File: config.mk
export PLATFORM = ihp-sg13g2
export DESIGN_NAME = pipe_hazard_unit_flat
export DESIGN_NICKNAME = d
export VERILOG_FILES = /design/src/rtl/hazard_pkg.sv /design/src/rtl/pipe_hazard_unit_if.sv /design/src/rtl/hazard_match.sv /design/src/rtl/pipe_hazard_unit.sv /design/src/flat_wrapper.sv
export SDC_FILE = /design/constraint.sdc
export NUM_CORES = 1
export LEC_CHECK = 0
export ABC_AREA = 0
export BUFFER_PORTS_ARGS = -buffer_cell sg13g2_buf_2
export CORE_UTILIZATION = 65
export CTS_CLUSTER_SIZE = 4
export DETAILED_ROUTE_END_ITERATION = 8
export GPL_ROUTABILITY_DRIVEN = 0
export PLACE_DENSITY = 0.87
export SYNTH_ARGS = -nofsm -noshare
export SYNTH_HDL_FRONTEND = slang
export SYNTH_HIERARCHICAL = 1
export SYNTH_SLANG_ARGS = --single-unit
File: constraint.sdc
create_clock -name clk -period 2.5 [get_ports clk]
set_clock_uncertainty 0.05 [all_clocks]
set_input_delay 0.125 -clock clk [delete_from_list [all_inputs] [get_ports clk]]
set_output_delay 0.125 -clock clk [all_outputs]
set_load 0.01 [all_outputs]
File: src/rtl/hazard_pkg.sv
// Shared types and helpers for the pipeline hazard/forwarding controller.
//   slot_t     : one entry of the in-flight shadow table. Register indices are
//                stored zero-extended to MAX_REG_BITS so that a single packed
//                type serves every REG_BITS setting.
//   FWD_NONE   : forwarding select meaning "use the ID/EX register value".
//   fwd_width  : width of a forwarding select for a given DEPTH.
//   cnt_width  : width of the in-flight counter for a given DEPTH.
package hazard_pkg;

  localparam int unsigned MAX_REG_BITS = 8;
  localparam int unsigned FWD_NONE     = 0;

  typedef struct packed {
    logic                    valid;
    logic [MAX_REG_BITS-1:0] rd;
    logic [MAX_REG_BITS-1:0] rs1;
    logic [MAX_REG_BITS-1:0] rs2;
    logic                    reg_write;
    logic                    mem_read;
  } slot_t;

  function automatic int unsigned fwd_width(input int unsigned depth);
    return (depth < 2) ? 1 : $clog2(depth);
  endfunction

  function automatic int unsigned cnt_width(input int unsigned depth);
    return $clog2(depth + 1);
  endfunction

endpackage

File: src/rtl/pipe_hazard_unit_if.sv
// Hazard-unit interface between the pipeline control (master) and the hazard
// unit (slave).
//   id_*            : instruction currently in ID
//   ex_branch_taken : branch/jump resolved taken in EX
//   stall           : hold PC and IF/ID, bubble into EX
//   flush_ifid      : invalidate IF/ID
//   fwd_rs1/fwd_rs2 : EX operand source, 0 = ID/EX register, k = slot k+1
//   inflight        : number of valid slots
// Optional macro HAZARD_PERF_EN adds the stall_cycles and flush_count counters.
interface pipe_hazard_unit_if
  import hazard_pkg::*;
#(
  parameter int unsigned DEPTH    = 3,
  parameter int unsigned REG_BITS = 5
);
  logic                        id_valid;
  logic [REG_BITS-1:0]         id_rs1;
  logic [REG_BITS-1:0]         id_rs2;
  logic                        id_rs1_used;
  logic                        id_rs2_used;
  logic [REG_BITS-1:0]         id_rd;
  logic                        id_reg_write;
  logic                        id_mem_read;
  logic                        ex_branch_taken;
  logic                        stall;
  logic                        flush_ifid;
  logic [fwd_width(DEPTH)-1:0] fwd_rs1;
  logic [fwd_width(DEPTH)-1:0] fwd_rs2;
  logic [cnt_width(DEPTH)-1:0] inflight;
`ifdef HAZARD_PERF_EN
  logic [31:0]                 stall_cycles;
  logic [31:0]                 flush_count;
`endif

  modport master (
    output id_valid, id_rs1, id_rs2, id_rs1_used, id_rs2_used, id_rd,
           id_reg_write, id_mem_read, ex_branch_taken,
`ifdef HAZARD_PERF_EN
    input  stall_cycles, flush_count,
`endif
    input  stall, flush_ifid, fwd_rs1, fwd_rs2, inflight
  );

  modport slave (
    input  id_valid, id_rs1, id_rs2, id_rs1_used, id_rs2_used, id_rd,
           id_reg_write, id_mem_read, ex_branch_taken,
`ifdef HAZARD_PERF_EN
    output stall_cycles, flush_count,
`endif
    output stall, flush_ifid, fwd_rs1, fwd_rs2, inflight
  );

endinterface

File: src/rtl/hazard_match.sv
// Combinational priority finder over a window of N slots (index 0 = youngest).
//   op      : operand register index (zero when the operand is unused)
//   slots   : window of the shadow table
//   found   : some slot writes op (x0 never matches)
//   idx     : window position of the youngest matching slot
//   is_load : that slot is a load
module hazard_match
  import hazard_pkg::*;
#(
  parameter int unsigned N     = 2,
  parameter int unsigned IDX_W = 1
) (
  input  logic [MAX_REG_BITS-1:0] op,
  input  slot_t                   slots [N],
  output logic                    found,
  output logic [IDX_W-1:0]        idx,
  output logic                    is_load
);

  always_comb begin
    found   = 1'b0;
    idx     = '0;
    is_load = 1'b0;
    // Scan oldest to youngest so the youngest match is the one left standing.
    for (int unsigned j = 0; j < N; j++) begin
      if (slots[N-1-j].valid && slots[N-1-j].reg_write &&
          slots[N-1-j].rd == op && op != '0) begin
        found   = 1'b1;
        idx     = IDX_W'(N - 1 - j);
        is_load = slots[N-1-j].mem_read;
      end
    end
  end

  // Source indices are carried in the table but never matched against here.
  logic unused_rs;
  always_comb begin
    unused_rs = 1'b0;
    for (int unsigned j = 0; j < N; j++) begin
      unused_rs = unused_rs ^ (^{slots[j].rs1, slots[j].rs2});
    end
  end

endmodule

File: src/rtl/pipe_hazard_unit.sv
// Hazard/forwarding controller for the in-order pipeline. Keeps a shadow table
// of DEPTH post-ID slots (slot 1 = EX ... slot DEPTH = WB) and derives the
// load-use stall, EX forwarding selects and branch flush from it.
//   clk, reset : clock, asynchronous active-high reset
//   hz         : pipe_hazard_unit_if.slave (ID instruction, branch, outputs)
// Optional macro HAZARD_PERF_EN adds saturating stall_cycles/flush_count.
module pipe_hazard_unit
  import hazard_pkg::*;
#(
  parameter int unsigned DEPTH      = 3,
  parameter int unsigned LOAD_READY = 3,
  parameter int unsigned REG_BITS   = 5
) (
  input  logic                clk,
  input  logic                reset,
  pipe_hazard_unit_if.slave   hz
);

  localparam int unsigned FW = fwd_width(DEPTH);
  localparam int unsigned CW = cnt_width(DEPTH);

  // slots[i] holds pipeline slot k = i+1.
  slot_t               slots   [DEPTH];
  slot_t               st_win  [DEPTH-1];
  slot_t               fw_win  [DEPTH-1];
  logic [CW-1:0]       inflight_q;

  // An unused operand is recorded as x0 so it can never match a producer.
  logic [MAX_REG_BITS-1:0] id_op1, id_op2;
  assign id_op1 = hz.id_rs1_used ? MAX_REG_BITS'(hz.id_rs1) : '0;
  assign id_op2 = hz.id_rs2_used ? MAX_REG_BITS'(hz.id_rs2) : '0;

  always_comb begin
    for (int unsigned i = 0; i < DEPTH - 1; i++) begin
      st_win[i] = slots[i];
      fw_win[i] = slots[i+1];
    end
  end

  logic          s1_found, s2_found, s1_load, s2_load;
  logic          f1_found, f2_found, f1_load, f2_load;
  logic [FW-1:0] s1_idx, s2_idx, f1_idx, f2_idx;

  hazard_match #(.N(DEPTH-1), .IDX_W(FW)) u_stall_rs1 (
    .op(id_op1), .slots(st_win), .found(s1_found), .idx(s1_idx), .is_load(s1_load));
  hazard_match #(.N(DEPTH-1), .IDX_W(FW)) u_stall_rs2 (
    .op(id_op2), .slots(st_win), .found(s2_found), .idx(s2_idx), .is_load(s2_load));
  hazard_match #(.N(DEPTH-1), .IDX_W(FW)) u_fwd_rs1 (
    .op(slots[0].rs1), .slots(fw_win), .found(f1_found), .idx(f1_idx), .is_load(f1_load));
  hazard_match #(.N(DEPTH-1), .IDX_W(FW)) u_fwd_rs2 (
    .op(slots[0].rs2), .slots(fw_win), .found(f2_found), .idx(f2_idx), .is_load(f2_load));

  // Stall window position idx is slot k = idx+1; the load is late when k+1 < LOAD_READY.
  logic hit1, hit2, stall_c, flush_c, take_id;
  assign hit1    = s1_found && s1_load && (32'(s1_idx) + 32'd2 < LOAD_READY);
  assign hit2    = s2_found && s2_load && (32'(s2_idx) + 32'd2 < LOAD_READY);
  assign flush_c = hz.ex_branch_taken && !reset;
  assign stall_c = hz.id_valid && !hz.ex_branch_taken && !reset && (hit1 || hit2);
  assign take_id = hz.id_valid && !stall_c && !hz.ex_branch_taken;

  // The stall rule keeps young loads out of the window, so the load flag is moot here.
  logic unused_fwd_load;
  assign unused_fwd_load = f1_load ^ f2_load;

  // Forward window position idx is slot k = idx+2, so select = k-1 = idx+1.
  assign hz.fwd_rs1    = f1_found ? (f1_idx + FW'(1)) : FW'(FWD_NONE);
  assign hz.fwd_rs2    = f2_found ? (f2_idx + FW'(1)) : FW'(FWD_NONE);
  assign hz.stall      = stall_c;
  assign hz.flush_ifid = flush_c;
  assign hz.inflight   = inflight_q;

  slot_t         id_slot;
  logic [CW-1:0] next_cnt;
  always_comb begin
    id_slot           = '0;
    id_slot.valid     = 1'b1;
    id_slot.rd        = MAX_REG_BITS'(hz.id_rd);
    id_slot.rs1       = id_op1;
    id_slot.rs2       = id_op2;
    id_slot.reg_write = hz.id_reg_write;
    id_slot.mem_read  = hz.id_mem_read;
    next_cnt          = CW'(take_id);
    for (int unsigned i = 0; i < DEPTH - 1; i++) begin
      next_cnt = next_cnt + CW'(slots[i].valid);
    end
  end

  always_ff @(posedge clk or posedge reset) begin
    if (reset) begin
      for (int unsigned i = 0; i < DEPTH; i++) begin
        slots[i] <= '0;
      end
      inflight_q <= '0;
    end else begin
      slots[0] <= take_id ? id_slot : '0;
      for (int unsigned i = 1; i < DEPTH; i++) begin
        slots[i] <= slots[i-1];
      end
      inflight_q <= next_cnt;
    end
  end

`ifdef HAZARD_PERF_EN
  always_ff @(posedge clk or posedge reset) begin
    if (reset) begin
      hz.stall_cycles <= '0;
      hz.flush_count  <= '0;
    end else begin
      if (stall_c && hz.stall_cycles != '1) hz.stall_cycles <= hz.stall_cycles + 32'd1;
      if (flush_c && hz.flush_count != '1)  hz.flush_count  <= hz.flush_count + 32'd1;
    end
  end
`endif

endmodule

File: src/flat_wrapper.sv
// flat-port wrapper written by rule: the top's interface ports become plain ports
module pipe_hazard_unit_flat import hazard_pkg::*;
#(
  parameter int unsigned DEPTH      = 3,
  parameter int unsigned LOAD_READY = 3,
  parameter int unsigned REG_BITS   = 5
)
  (clk, reset, hz_id_valid, hz_id_rs1, hz_id_rs2, hz_id_rs1_used, hz_id_rs2_used, hz_id_rd, hz_id_reg_write, hz_id_mem_read, hz_ex_branch_taken, hz_stall, hz_flush_ifid, hz_fwd_rs1, hz_fwd_rs2, hz_inflight);
  pipe_hazard_unit_if #(.DEPTH(DEPTH), .REG_BITS(REG_BITS)) hz_i ();
  input  logic clk;
  input  logic reset;
  input wire logic [$bits(hz_i.id_valid)-1:0] hz_id_valid;
  input wire logic [$bits(hz_i.id_rs1)-1:0] hz_id_rs1;
  input wire logic [$bits(hz_i.id_rs2)-1:0] hz_id_rs2;
  input wire logic [$bits(hz_i.id_rs1_used)-1:0] hz_id_rs1_used;
  input wire logic [$bits(hz_i.id_rs2_used)-1:0] hz_id_rs2_used;
  input wire logic [$bits(hz_i.id_rd)-1:0] hz_id_rd;
  input wire logic [$bits(hz_i.id_reg_write)-1:0] hz_id_reg_write;
  input wire logic [$bits(hz_i.id_mem_read)-1:0] hz_id_mem_read;
  input wire logic [$bits(hz_i.ex_branch_taken)-1:0] hz_ex_branch_taken;
  output wire logic [$bits(hz_i.stall)-1:0] hz_stall;
  output wire logic [$bits(hz_i.flush_ifid)-1:0] hz_flush_ifid;
  output wire logic [$bits(hz_i.fwd_rs1)-1:0] hz_fwd_rs1;
  output wire logic [$bits(hz_i.fwd_rs2)-1:0] hz_fwd_rs2;
  output wire logic [$bits(hz_i.inflight)-1:0] hz_inflight;
  assign hz_i.id_valid = hz_id_valid;
  assign hz_i.id_rs1 = hz_id_rs1;
  assign hz_i.id_rs2 = hz_id_rs2;
  assign hz_i.id_rs1_used = hz_id_rs1_used;
  assign hz_i.id_rs2_used = hz_id_rs2_used;
  assign hz_i.id_rd = hz_id_rd;
  assign hz_i.id_reg_write = hz_id_reg_write;
  assign hz_i.id_mem_read = hz_id_mem_read;
  assign hz_i.ex_branch_taken = hz_ex_branch_taken;
  assign hz_stall = hz_i.stall;
  assign hz_flush_ifid = hz_i.flush_ifid;
  assign hz_fwd_rs1 = hz_i.fwd_rs1;
  assign hz_fwd_rs2 = hz_i.fwd_rs2;
  assign hz_inflight = hz_i.inflight;
  pipe_hazard_unit #(.DEPTH(DEPTH), .LOAD_READY(LOAD_READY), .REG_BITS(REG_BITS)) u_core (.clk(clk), .reset(reset), .hz(hz_i));
endmodule
File: ihp-sg13g2_excerpts/config.mk
# Excerpt of ihp-sg13g2/config.mk
# The design's config.mk overrides what is set with ?=.
export DONT_USE_CELLS += \
sg13g2_lgcp_1 \
sg13g2_sighold \
sg13g2_slgcp_1 \
sg13g2_dfrbp_2
export IO_PLACER_V ?= Metal2
export IO_PLACER_H ?= Metal3
export CORE_MARGIN ?= 17.5
export PLACE_DENSITY ?= 0.65
export MIN_ROUTING_LAYER    ?= Metal2
export MAX_ROUTING_LAYER    ?= Metal5
File: ihp-sg13g2_excerpts/tech.lef
# Excerpt of ihp-sg13g2/lef/sg13g2_tech.lef
LAYER Metal1
  TYPE ROUTING ;
  DIRECTION HORIZONTAL ;
  PITCH 0.42 ;
  WIDTH 0.16 ;
END Metal1
LAYER Metal2
  TYPE ROUTING ;
  DIRECTION VERTICAL ;
  PITCH 0.48 ;
  WIDTH 0.20 ;
END Metal2
LAYER Metal3
  TYPE ROUTING ;
  DIRECTION HORIZONTAL ;
  PITCH 0.42 ;
  WIDTH 0.20 ;
END Metal3
LAYER Metal4
  TYPE ROUTING ;
  DIRECTION VERTICAL ;
  PITCH 0.48 ;
  WIDTH 0.20 ;
END Metal4
LAYER Metal5
  TYPE ROUTING ;
  DIRECTION HORIZONTAL ;
  PITCH 0.42 ;
  WIDTH 0.20 ;
END Metal5
# Excerpt of ihp-sg13g2/lef/sg13g2_stdcell.lef
SITE CoreSite
  CLASS CORE ;
  SIZE 0.48 BY 3.78 ;
END CoreSite
File: ihp-sg13g2_excerpts/setRC.tcl
# Excerpt of ihp-sg13g2/setRC.tcl
# Resistance in kohm and capacitance in pF, per um of wire. Final timing uses extracted values instead.
set_layer_rc -layer Metal2 -resistance 2.53519E-03 -capacitance 1.69121E-04
set_layer_rc -layer Metal3 -resistance 1.54329E-03 -capacitance 1.82832E-04
set_layer_rc -layer Metal4 -resistance 6.31424E-04 -capacitance 1.66454E-04
set_layer_rc -layer Metal5 -resistance 6.84051E-04 -capacitance 8.57431E-05
set_wire_rc -signal -resistance 2.07259E-03 -capacitance 1.73072E-04
set_wire_rc -clock -resistance 2.48603E-03 -capacitance 1.44812E-04
File: ihp-sg13g2_excerpts/cells.lib
/* Parts of the Liberty data used for synthesis and timing (excerpt, values as in the source). It
   holds, for a selection of cell families, the type with the most total area after synthesis of run
   1. Some cells of the worst setup path after layout of run 1 are included. Delay tables are given
   for some arcs of that path, cut to the rows and columns near its slews and loads. Of an arc's
   conditions, only those that set its delay on the path are kept. Further tables are examples, with
   their first few index points only. Other cells, attributes and tables are omitted. */
/* ihp-sg13g2/lib/sg13g2_stdcell_typ_1p20V_25C.lib */
library (sg13g2_stdcell_typ_1p20V_25C) {
  delay_model : table_lookup;
  capacitive_load_unit (1,pf);
  leakage_power_unit : "1pW";
  time_unit : "1ns";
  voltage_unit : "1V";
  nom_temperature : 25;
  nom_voltage : 1.2;
  operating_conditions (sg13g2_stdcell_typ_1p20V_25C) {
    process : 1;
    temperature : 25;
    voltage : 1.2;
  }
  power_lut_template (POWER_7x7ds1) {
    variable_1 : input_transition_time;
    variable_2 : total_output_net_capacitance;
  }
  lu_table_template (TIMING_DELAY_7x7ds1) {
    variable_1 : input_net_transition;
    variable_2 : total_output_net_capacitance;
  }
  power_lut_template (passive_POWER_7x1ds1) {
    variable_1 : input_transition_time;
  }
  cell (sg13g2_a22oi_1) {
    area : 10.8486;
    pin (Y) {
      direction : "output";
      function : "!((A1*A2)+(B1*B2))";
      max_capacitance : 0.3;
      timing () {
        related_pin : "B2";
        timing_sense : negative_unate;
        timing_type : combinational;
        when : "(A1 * !A2)";
        cell_fall (TIMING_DELAY_7x7ds1) {
          index_1 ("0.0186, 0.0966, 0.174");
          index_2 ("0.001, 0.0234, 0.039");
          values ( \
            "0.0346027, 0.128508, 0.192537", \
            "0.0598503, 0.170419, 0.23514", \
            "0.0741788, 0.206527, 0.275347" \
          );
        }
      }
    }
    pin (A1) {
      direction : "input";
      capacitance : 0.00310361;
      rise_capacitance : 0.00308057;
      fall_capacitance : 0.00312665;
    }
    pin (A2) {
      direction : "input";
      capacitance : 0.00309569;
      rise_capacitance : 0.00314706;
      fall_capacitance : 0.00304433;
    }
    pin (B1) {
      direction : "input";
      capacitance : 0.00303787;
      rise_capacitance : 0.00317505;
      fall_capacitance : 0.0029007;
    }
    pin (B2) {
      direction : "input";
      capacitance : 0.00301539;
      rise_capacitance : 0.00307879;
      fall_capacitance : 0.002952;
    }
  }
  cell (sg13g2_and2_1) {
    area : 9.072;
    cell_leakage_power : 137.61;
    pin (X) {
      direction : "output";
      function : "(A*B)";
      max_capacitance : 0.3;
    }
    pin (A) {
      direction : "input";
      capacitance : 0.00254256;
      rise_capacitance : 0.00254437;
      fall_capacitance : 0.00254074;
    }
    pin (B) {
      direction : "input";
      capacitance : 0.00253612;
      rise_capacitance : 0.0025895;
      fall_capacitance : 0.00248274;
    }
  }
  cell (sg13g2_dfrbpq_1) {
    area : 48.9888;
    cell_leakage_power : 510.516;
    pin (Q) {
      direction : "output";
      function : "IQ";
      max_capacitance : 0.3;
      timing () {
        related_pin : "CLK";
        timing_sense : non_unate;
        timing_type : rising_edge;
        cell_rise (TIMING_DELAY_7x7ds1) {
          index_1 ("0.0186, 0.0966, 0.174");
          index_2 ("0.0234, 0.039, 0.0648");
          values ( \
            "0.221556, 0.264872, 0.336742", \
            "0.259702, 0.303134, 0.374646", \
            "0.28525, 0.328671, 0.400172" \
          );
        }
      }
    }
    pin (CLK) {
      direction : "input";
      capacitance : 0.00276968;
      rise_capacitance : 0.00296935;
      fall_capacitance : 0.00253673;
      internal_power () {
        rise_power (passive_POWER_7x1ds1) {
          index_1 ("0.0186, 0.0966");
          values ( \
            "0.0110468, 0.0106605" \
          );
        }
      }
    }
    pin (D) {
      direction : "input";
      capacitance : 0.00141962;
      rise_capacitance : 0.00140953;
      fall_capacitance : 0.00142972;
    }
    pin (RESET_B) {
      direction : "input";
      capacitance : 0.00508666;
      rise_capacitance : 0.00509659;
      fall_capacitance : 0.00507838;
    }
    ff (IQ,IQN) {
      clear : "RESET_B'";
      clocked_on : "CLK";
      next_state : "D";
    }
  }
  cell (sg13g2_mux2_1) {
    area : 18.144;
    pin (X) {
      direction : "output";
      function : "(!S*A0)+(S*A1)";
      max_capacitance : 0.3;
      timing () {
        related_pin : "A1";
        timing_sense : positive_unate;
        timing_type : combinational;
        cell_rise (TIMING_DELAY_7x7ds1) {
          index_1 ("0.0186, 0.0966, 0.174");
          index_2 ("0.001, 0.0234");
          values ( \
            "0.0739772, 0.147182", \
            "0.10688, 0.181721", \
            "0.128941, 0.206308" \
          );
        }
      }
    }
    pin (A0) {
      direction : "input";
      capacitance : 0.00278055;
      rise_capacitance : 0.00282301;
      fall_capacitance : 0.00273808;
    }
    pin (A1) {
      direction : "input";
      capacitance : 0.00288461;
      rise_capacitance : 0.0029269;
      fall_capacitance : 0.00284232;
    }
    pin (S) {
      direction : "input";
      capacitance : 0.00505031;
      rise_capacitance : 0.00509659;
      fall_capacitance : 0.00500403;
    }
  }
  cell (sg13g2_nand4_1) {
    area : 10.8864;
    pin (Y) {
      direction : "output";
      function : "!(A*B*C*D)";
      max_capacitance : 0.3;
      timing () {
        related_pin : "B";
        timing_sense : negative_unate;
        timing_type : combinational;
        cell_fall (TIMING_DELAY_7x7ds1) {
          index_1 ("0.0186, 0.0966, 0.174");
          index_2 ("0.001, 0.0234, 0.039");
          values ( \
            "0.0712232, 0.249198, 0.371532", \
            "0.0971045, 0.281225, 0.404159", \
            "0.115536, 0.311595, 0.435433" \
          );
        }
      }
    }
    pin (A) {
      direction : "input";
      capacitance : 0.00287103;
      rise_capacitance : 0.00290247;
      fall_capacitance : 0.00283958;
    }
    pin (B) {
      direction : "input";
      capacitance : 0.00301034;
      rise_capacitance : 0.00310698;
      fall_capacitance : 0.00291369;
    }
    pin (C) {
      direction : "input";
      capacitance : 0.00302907;
      rise_capacitance : 0.00313842;
      fall_capacitance : 0.00291972;
    }
    pin (D) {
      direction : "input";
      capacitance : 0.00299934;
      rise_capacitance : 0.00312127;
      fall_capacitance : 0.00287742;
    }
  }
  cell (sg13g2_nor2b_1) {
    area : 9.072;
    pin (Y) {
      direction : "output";
      function : "!(A+!B_N)";
      max_capacitance : 0.3;
      timing () {
        related_pin : "B_N";
        timing_sense : positive_unate;
        timing_type : combinational;
        cell_rise (TIMING_DELAY_7x7ds1) {
          index_1 ("0.0186, 0.0966, 0.174");
          index_2 ("0.001, 0.0234");
          values ( \
            "0.0718906, 0.203199", \
            "0.105429, 0.236985", \
            "0.126989, 0.258726" \
          );
        }
      }
    }
    pin (A) {
      direction : "input";
      capacitance : 0.00292348;
      rise_capacitance : 0.00299738;
      fall_capacitance : 0.00284958;
    }
    pin (B_N) {
      direction : "input";
      capacitance : 0.00226593;
      rise_capacitance : 0.00229613;
      fall_capacitance : 0.00223574;
    }
  }
  cell (sg13g2_o21ai_1) {
    area : 9.072;
    pin (Y) {
      direction : "output";
      function : "!((A1+A2)*B1)";
      max_capacitance : 0.3;
      timing () {
        related_pin : "A2";
        timing_sense : negative_unate;
        timing_type : combinational;
        cell_rise (TIMING_DELAY_7x7ds1) {
          index_1 ("0.0186, 0.0966");
          index_2 ("0.0234, 0.039");
          values ( \
            "0.216364, 0.323736", \
            "0.251992, 0.359716" \
          );
        }
      }
    }
    pin (A1) {
      direction : "input";
      capacitance : 0.00337155;
      rise_capacitance : 0.00346418;
      fall_capacitance : 0.00327892;
    }
    pin (A2) {
      direction : "input";
      capacitance : 0.0033406;
      rise_capacitance : 0.00352754;
      fall_capacitance : 0.00315366;
    }
    pin (B1) {
      direction : "input";
      capacitance : 0.00320963;
      rise_capacitance : 0.00329962;
      fall_capacitance : 0.00311964;
    }
  }
  cell (sg13g2_xnor2_1) {
    area : 14.5152;
    cell_leakage_power : 194.767;
    pin (Y) {
      direction : "output";
      function : "!(A^B)";
      max_capacitance : 0.3;
      timing () {
        related_pin : "B";
        timing_sense : positive_unate;
        timing_type : combinational;
        when : "A";
        cell_rise (TIMING_DELAY_7x7ds1) {
          index_1 ("0.0966, 0.174");
          index_2 ("0.001, 0.0234");
          values ( \
            "0.100331, 0.168662", \
            "0.121679, 0.190904" \
          );
        }
      }
      internal_power () {
        related_pin : "B";
        rise_power (POWER_7x7ds1) {
          index_1 ("0.0186, 0.0966, 0.174");
          index_2 ("0.001, 0.0234, 0.039");
          values ( \
            "0.00795466, 0.0079216, 0.00774113", \
            "0.00761747, 0.00777512, 0.00773681", \
            "0.00762305, 0.00778906, 0.00773407" \
          );
        }
      }
    }
    pin (A) {
      direction : "input";
      capacitance : 0.00562179;
      rise_capacitance : 0.00565498;
      fall_capacitance : 0.0055886;
    }
    pin (B) {
      direction : "input";
      capacitance : 0.00508831;
      rise_capacitance : 0.00510961;
      fall_capacitance : 0.00506701;
    }
  }
}
* Cells and area after synthesis of run 1, for the excerpt's cell types
** Cells by type
- dfrbpq_1 :: count 56, area of all instances 2743.4 µm²
- xnor2_1 :: count 37, area of all instances 537.1 µm²
- and2_1 :: count 21, area of all instances 190.5 µm²
- nor2b_1 :: count 15, area of all instances 136.1 µm²
- nand4_1 :: count 12, area of all instances 130.6 µm²
- mux2_1 :: count 4, area of all instances 72.6 µm²
- o21ai_1 :: count 5, area of all instances 45.4 µm²
- a22oi_1 :: count 1, area of all instances 10.8 µm²
- other types (15) :: count 113, area of all instances 1239.2 µm²
- all cells :: count 264, area of all instances 5105.7 µm²

* Cell delays on the worst setup path of the routed design of run 1
With extracted wires. A load is pins plus wire; the timer also models wire resistance, so a delay can differ from the table's value at that load.
** Launch
- Path type :: reg2reg
- Clock arrival at the launching flip-flop :: 0.2158 ns
** Arc by arc
- dfrbpq_1 :: arc CLK->Q, transitions rise->rise, input wire delay 0.0000 ns, input transition 0.0409 ns, fanout 5, load 0.0371 pF, cell delay 0.2702 ns
- xnor2_1 :: arc B->Y, transitions rise->rise, input wire delay 0.0004 ns, input transition 0.1556 ns, fanout 1, load 0.0041 pF, cell delay 0.1261 ns
- nand4_1 :: arc B->Y, transitions rise->fall, input wire delay 0.0000 ns, input transition 0.0844 ns, fanout 3, load 0.0122 pF, cell delay 0.1845 ns
- nor4_1 :: arc C->Y, transitions fall->rise, input wire delay 0.0002 ns, input transition 0.1660 ns, fanout 1, load 0.0055 pF, cell delay 0.1920 ns
- mux2_1 :: arc A1->X, transitions rise->rise, input wire delay 0.0001 ns, input transition 0.1614 ns, fanout 1, load 0.0047 pF, cell delay 0.1380 ns
- nor2b_1 :: arc B_N->Y, transitions rise->rise, input wire delay 0.0000 ns, input transition 0.0431 ns, fanout 1, load 0.0039 pF, cell delay 0.0993 ns
- a22oi_1 :: arc B2->Y, transitions rise->fall, input wire delay 0.0000 ns, input transition 0.0507 ns, fanout 2, load 0.0100 pF, cell delay 0.0854 ns
- o21ai_1 :: arc A2->Y, transitions fall->rise, input wire delay 0.0001 ns, input transition 0.0837 ns, fanout 7, load 0.0346 pF, cell delay 0.3229 ns
- buf_1 :: arc A->X, transitions rise->rise, input wire delay 0.0002 ns, input transition 0.3619 ns, fanout 8, load 0.0356 pF, cell delay 0.2412 ns
- nor2_1 :: arc B->Y, transitions rise->fall, input wire delay 0.0008 ns, input transition 0.1520 ns, fanout 1, load 0.0077 pF, cell delay 0.0793 ns
** At the end point
- Arrival :: 1.9566 ns
- Data required time :: 2.5463 ns
- Slack :: 0.5897 ns

==> results.cfg, run 1 <==
[synth]
syn_avg_cell_area_um2 = 16.9
yosysWarnings = 8
synth_cells = 237
synth_area_mm2 = 0.00400

[route]
drc = 0
firstDrtPassIters = 4
final_antenna_net_count = 0
vias = 1750
drt-initial-drc-count = 64
wl_metal2_mm = 3.70
wl_per_cell_um = 19.2
viasPerCell = 5.01
wl_metal3_mm = 2.71
wl_metal4_um = 284
wl_mm = 6.69

[placed_design]
dp_hpwl_mm = 4.91
post-place-cells = 328
io_buffers = 30

[global_routing]
grt_pass1_vias = 1855
grt_pass1_wl_mm = 11.2
grt_overflow = 0
grt_antenna_before_repair = 0
grt_max_degree = 9
track_usage = 0.0798

[final_layout]
multi_input_area_mm2 = 0.00214
fin_util = 0.847
final_nets = 369
seqCellArea_mm2 = 0.00171
drive_gt1_frac = 0.135
syn_to_final_growth_pct = 24.6
diodes = 0
fillers = 212
finalNonFillerCells = 349

[critical_path]
path_buf_inv = 1
setup.worst_path.class = flop to flop
required_ns = 2.55
end_kind = flop
cp_max_fo = 8
max_stage_delay_ns = 0.32
cp_cell_sequence = xnor2_1, nand4_1, nor4_1, mux2_1, nor2b_1, a22oi_1, o21ai_1, buf_1, nor2_1
slowest_stage = o21ai_1
cp_top_family = simple AND/OR/NAND/NOR gates
startpoint_type = flop
crit_arrival_ns = 1.96

[die]
dieHeight_um = 113
ios = 31
core_area_mm2 = 0.00588
dieArea_mm2 = 0.0129
start_util = 0.680
die_x_um = 113
fp-row-count = 20
tap_cells = 0

[clock_tree]
post-cts-setup-buffers = 0
cts_tree = done
clockBufferDepth = 2
insertion_delay_ns = 0.22
cts_num_sinks = 35
cts_root_buf = buf_4
htree_levels = 3
cts_buffers = 9
clk_pin_slew_ns = 0.04

[sta]
worst_slew_pin_slew_ns = 0.362
rsz0062_at_grt = no
period_share = 0.764
max_freq_ghz = 0.523
setup_tns_ns = 0
drv_fanout = 0
period_needed_ns = 1.91
setup_violations = 0
holdWs_ns = 0.148
maxSlewViolCount = 0
relSlewSlack = 0.856
hold_viol_final = 0

[power]
p_per_area_mw_per_mm2 = 241
leakage_nw = 84.7
ir_drop_uv = 1750

[outcome]
outcome = completed

[worst_hold_path]
hp-class = input port to flop

[run]
maxCapViolations = 0
## layout make-up
type	instances	area share
multi-input cells	181	0.431
repair buffers	45	0.0893
tie cells	64	0.0933
inverters	10	0.0109
flip-flops and latches	35	0.344
clock buffers	9	0.0262
clock inverters	5	0.00546
## where the power goes
group	switching (mW)	internal [mW]
sequential	0.0139	0.780
clock	0.130	0.138
combinational	0.0698	0.0688
total	0.213	0.987
## path summary, 6_finish.rpt
| check | start | to | slack [ns] | cells after the start |
|---|---|---|---|---|
| worst max register to register | u_core/fw_win[47] | u_core/slots[74] | 0.59 | 9 |
| min in group asynchronous | reset | u_core/slots[54] | 0.16 | 2 |
| worst min-delay path | hz_id_rs1[0] | u_core/slots[64] | 0.15 | 3 |
| max in group asynchronous | reset | u_core/fw_win[19] | 1.55 | 5 |
| worst max-delay path | u_core/fw_win[47] | u_core/slots[74] | 0.59 | 9 |
| worst min register to register | u_core/slots[55] | u_core/fw_win[28] | 0.17 | 0 |
## registers in the layout (all words and copies together), names as in the netlist
register,count
u_core/fw_win,15
u_core/hz.inflight,2
u_core/slots,18
## per-layer routing
metal	track usage	share of wire	vias up
Metal4	0.00377	0.042	0
Metal5	0	0	-
Metal3	0.113	0.40	31
Metal1	-	-	970
Metal2	0.215	0.55	749
## layout by cell type (no fill, tap or decap), types with 7 or more instances in the layout
cell type,instances
buf_1,8
buf_4,9
xor2_1,31
nand4_1,10
xnor2_1,37
nand3_1,8
and2_1,21
nor4_1,15
nor2b_1,15
dfrbpq_1,35
dlygate4sd3_1,7
buf_2,30
nor2_1,10
inv_1,15
tielo,64
## per-stage QoR
stage          setup WS, ns  total power [mW]  cell area, um^2
2_1_floorplan         0.995             0.897             4430
3_3_place_gp          0.557             0.926             4710
3_5_place_dp          0.515             0.928             4710
4_1_cts               0.590              1.20             4960
5_1_grt               0.377              1.25             4980
6_report              0.590              1.20             4980
## what timing repair did
item	4_1_cts	5_1_grt
hold buffers	6	1
gates resized for setup	0	0
endpoints found under the setup margin	0	0
hold endpoints to repair	6	1
## tightest hold or removal path, stage by stage
cell and delay (ns):
buf_2 0.06, and2_1 0.11, nor2b_1 0.09
(Power assumes the default switching activity.)
==> run 2: changes to the inputs <==
Settings changed: ABC_AREA 0 to 1, CORE_UTILIZATION 65 to 62, PLACE_DENSITY 0.87 to 0.82.
Clock period 2.5 ns to 1.95 ns, I/O delays scaled along.
==> run 2 against run 1 <==
Sequential share of layout area down 6.3 points. Synthesized area up 19%. Clock power up 30%. Critical endpoint is now hz_stall. Sequential power up 28%. Synthesized cell count up 70%. Flip-flop and latch count unchanged. Non-clock buffer count up 10. Power up 31%. Count of clock-buffer cells in the layout unchanged.
==> results.cfg, run 2 <==
[final_layout]
drive_gt1_frac = 0.148
largest_reg_flops = 18
diodes = 0
final_nets = 574
final_cell_mix = 92 x nor2_1, 92 x tielo, 83 x nand2_1
fin_util = 0.838
regMostFlops = u_core/slots
fillers = 318
syn_to_final_growth_pct = 27.6

[global_routing]
grt_max_degree = 9
grt_antenna_before_repair = 0
grt_pass1_vias = 2354
track_usage = 0.0795
grt_pass1_wl_mm = 13.9
grt_overflow = 0

[route]
wl_mm = 8.25
final_antenna_net_count = 0
drt-initial-drc-count = 168
drc = 0
firstDrtPassIters = 4
viasPerCell = 4.40
vias = 2435
wl_per_cell_um = 14.9

[die]
die_x_um = 123
start_util = 0.657
dieArea_mm2 = 0.0151
core_area_mm2 = 0.00726
fp-row-count = 22
dieHeight_um = 123
tap_cells = 0
ios = 31

[worst_hold_path]
whs_path_depth = 3
hold_end = u_core/slots[64]
min-delay-start = hz_id_rs1_used
hp-class = input port to flop

[placed_design]
dp_hpwl_mm = 6.17
io_buffers = 30

[synth]
synth_cells = 404
syn_avg_cell_area_um2 = 11.8
yosysWarnings = 8
synth_area_mm2 = 0.00477

[clock_tree]
clockBufferDepth = 2
cts_buffers = 9
cts_root_buf = buf_4
insertion_delay_ns = 0.23
htree_levels = 3
cts_tree = done
clk_pin_slew_ns = 0.04
cts_num_sinks = 35
post-cts-setup-buffers = 0

[sta]
period_share = 0.937
worst_slew_pin_slew_ns = 0.210
maxSlewViolCount = 0
relSlewSlack = 0.916
max_freq_ghz = 0.547
period_needed_ns = 1.83
drv_fanout = 0
setup_violations = 0
hold_viol_final = 0

[critical_path]
reg2reg_slack_ns = 0.32
rr_startpoint = u_core/fw_win[48]
cp_max_fo = 4
reg2reg_depth = 16
r2r-end = u_core/slots[80]
crit_arrival_ns = 1.68
startpoint_type = input port
end_kind = output port
required_ns = 1.80
setup.worst_path.class = input port to output port

[run]
maxCapViolations = 0

[outcome]
outcome = completed

[power]
leakage_nw = 105
p_per_area_mw_per_mm2 = 259
finalPower_mw = 1.58
ir_drop_uv = 1910
[run 2: layer usage]
layer   global-route usage  routed length (um)
Metal5                   0                   0
Metal4            0.000614                 271
Metal3               0.102                2890
Metal2               0.233                5090
[run 2: final cells by class]
cell class,count,area (um^2),area share
flip-flops and latches,35,1710,0.282
inverters,68,388,0.0637
repair buffers,55,622,0.102
multi-input cells,290,2540,0.417
tie cells,92,668,0.110
clock inverters,5,27.2,0.00447
clock buffers,9,131,0.0214
[run 2: per-stage QoR]
stage	setup WS (ns)	area, um^2	setup TNS (ns)	hold WS [ns]	cells
2_1_floorplan	0.616	5410	0	0.145	491
3_3_place_gp	0.313	5630	0	0.171	522
3_5_place_dp	0.226	5630	0	0.169	522
4_1_cts	0.110	6000	0	0.0000761	549
5_1_grt	-0.00174	6090	-0.00174	0.00990	554
6_report	0.122	6090	0	0.0213	554
[run 2: where the power goes]
| group | internal (mW) | switching [mW] | total (mW) |
|---|---|---|---|
| Sequential | 0.999 | 0.0187 | 1.02 |
| Combinational | 0.0986 | 0.111 | 0.209 |
| Clock | 0.177 | 0.171 | 0.348 |
[run 2: critical path: stages]
cell and delay (ns):
dlygate4sd3_1 0.36, buf_2 0.08, nand2_1 0.05, inv_1 0.10, inv_1 0.05, nor2_1 0.04
nor2_1 0.07, nand2_1 0.07, nor2_1 0.10, nand2_1 0.09, nor2b_2 0.08, nand3_1 0.08
nand2_1 0.05, nand2_2 0.05, inv_2 0.03, nand2_2 0.04, nand2_2 0.04, nand2_2 0.07
inv_1 0.04, buf_2 0.08
[run 2: timing repair]
action                     in CTS  in global routing
setup endpoints to repair       0                 17
gates resized for setup         0                  3
hold buffers                   13                  5
hold endpoints to repair       13                  4
[run 2: worst max path at each step]
stage / slack [ns] / depth (start not counted) / end / startpoint
after detailed placement: 0.23 / 20 / u_core/slots[73] / hz_id_rs1_used
final: 0.12 / 20 / hz_stall / hz_id_rs1[2]
after global placement: 0.31 / 17 / u_core/slots[74] / hz_id_rs1_used
after floorplan: 0.62 / 18 / u_core/hz.inflight[0] / hz_id_rs1[3]
after CTS: 0.11 / 21 / u_core/slots[73] / hz_id_rs1[2]
after global routing: -0.002 / 19 / hz_stall / hz_id_rs1[2]
==> run 3: changes to the inputs <==
Settings changed: CTS_CLUSTER_SIZE 4 to not set, SETUP_SLACK_MARGIN set to 0.15.
==> run 3 against run 2 <==
Flip-flop and latch count unchanged. Critical path depth stayed put. Utilization rose by 0.52 points. Largest cell class unchanged.
==> results.cfg, run 3 (synthesized netlist as in run 2, its figures left out) <==
[outcome]
outcome = completed

[die]
tap_cells = 0
dieHeight_um = 123
ios = 31
dieArea_mm2 = 0.0151
core_area_mm2 = 0.00726
die_x_um = 123
fp-row-count = 22
start_util = 0.657

[final_layout]
drive_gt1_frac = 0.167
syn_to_final_growth_pct = 28.4
largest_reg_flops = 18
final_nets = 576
finalNonFillerCells = 556
diodes = 0
final_cell_mix = 92 x tielo, 91 x nor2_1, 79 x nand2_1
fin_util = 0.844
final_common_cell = tielo
regMostFlops = u_core/slots

[sta]
worst_slew_pin_slew_ns = 0.230
period_share = 0.891
relSlewSlack = 0.908
period_needed_ns = 1.74
rsz0062_at_grt = no
setup_violations = 0
holdWs_ns = 0.0373
hold_viol_final = 0
max_freq_ghz = 0.576
drv_fanout = 0
setup_tns_ns = 0
maxSlewViolCount = 0

[power]
ir_drop_uv = 2040
power_frac_comb = 0.135
leakage_nw = 104
intPower_mw = 1.28
p_per_area_mw_per_mm2 = 258
power.share.switching = 0.194
finalPower_mw = 1.58
p_sw_uw = 307
pwr-share-seq = 0.644
p_clk_frac = 0.221

[critical_path]
rr_startpoint = u_core/fw_win[47]
required_ns = 1.80
path_buf_inv = 7
cp_max_fo = 4
max_stage_delay_ns = 0.36
crit_arrival_ns = 1.59
slowest_stage = dlygate4sd3_1
crit_path_end = hz_stall
setup.worst_path.class = input port to output port
startpoint = hz_id_rs2[3]
cp_top_family = simple AND/OR/NAND/NOR gates
cp_cell_sequence = dlygate4sd3_1, buf_2, nand2_2, inv_4, inv_2, nor2_1, nor2_1, nand2_1, nor2_2, nand2_2, nor2b_2, nand3_1, nand2_1, nand2_2, inv_2, nand2_2, nand2_2, nand2_2, inv_1, buf_2
end_kind = output port
reg2reg_depth = 16
cp_common_cell = nand2_2
path_depth = 20
startpoint_type = input port
r2r-end = u_core/slots[80]
reg2reg_slack_ns = 0.32

[clock_tree]
clockBufferDepth = 2
cts_buffers = 9
insertion_delay_ns = 0.23
clk_pin_slew_ns = 0.04
cts_root_buf = buf_4
htree_levels = 3
cts_tree = done
cts_num_sinks = 35

[route]
wl_per_cell_um = 15.8
viasPerCell = 4.49
final_antenna_net_count = 0
drc = 0
drt-initial-drc-count = 160
firstDrtPassIters = 4
vias = 2494
wl_mm = 8.79

[global_routing]
grt_pass1_wl_mm = 13.9
grt_antenna_before_repair = 0
grt_overflow = 0
grt_pass1_vias = 2347
grt_max_degree = 9
track_usage = 0.0798

[placed_design]
dp_hpwl_mm = 6.17
io_buffers = 30
post-place-cells = 522

[run]
maxCapViolations = 0

[worst_hold_path]
hp-class = input port to flop
-- run 3: worst min-delay path, cell delays in order --
cell	delay, ns
buf_2	0.09
nand2_2	0.05
nor2_1	0.04
-- run 3: how the worst min path moves through the flow --
| stage | slack [ns] | start | cells past startpoint | end |
|---|---|---|---|---|
| 2_1_floorplan | 0.15 | hz_id_mem_read | 1 | u_core/slots[54] |
| 3_3_place_gp | 0.17 | u_core/slots[55] | 0 | u_core/fw_win[28] |
| 3_5_place_dp | 0.17 | u_core/slots[55] | 0 | u_core/fw_win[28] |
| 4_1_cts | 0.00008 | hz_id_rs2[0] | 3 | u_core/slots[56] |
| 5_1_grt | 0.02 | hz_id_rs2_used | 3 | u_core/slots[57] |
| 6_report | 0.04 | hz_id_rs2_used | 3 | u_core/slots[60] |
-- run 3: cell type report --
cell class              instances  area [um^2]
tie cells                      92          668
repair buffers                 57          628
flip-flops and latches         35         1720
fillers                       313         1140
inverters                      68          397
clock inverters                 5         27.2
multi-input cells             290         2560
clock buffers                   9          131
-- run 3: power by group through the flow --
stage	sequential (mW)	combinational [mW]	clock, mW
2_1_floorplan	1.02	0.142	0
3_3_place_gp	1.03	0.172	0
3_5_place_dp	1.03	0.177	0
4_1_cts	1.02	0.193	0.350
5_1_grt	1.02	0.240	0.388
6_report	1.02	0.213	0.349
-- run 3: metrics by stage --
stage          worst slack [ns]  area [um^2]
3_5_place_dp              0.226         5630
3_3_place_gp              0.313         5630
5_1_grt                  0.0818         6130
6_report                  0.213         6130
2_1_floorplan             0.616         5410
4_1_cts                   0.179         6000
-- run 3: repair_timing --
item                                    in CTS  in global routing
endpoints found under the setup margin       0                 19
setup buffers                                0                  3
endpoints found under the hold margin       13                  4
gates resized for setup                      0                 15
hold buffers                                13                  4
-- run 3: layer usage --
metal	vias up	part of all wire	track usage	wire [um]
Metal1	1414	-	-	-
Metal2	1017	0.62	0.237	5440
Metal3	63	0.34	0.100	2950
Metal4	0	0.045	0	394
Metal5	-	0	0	0
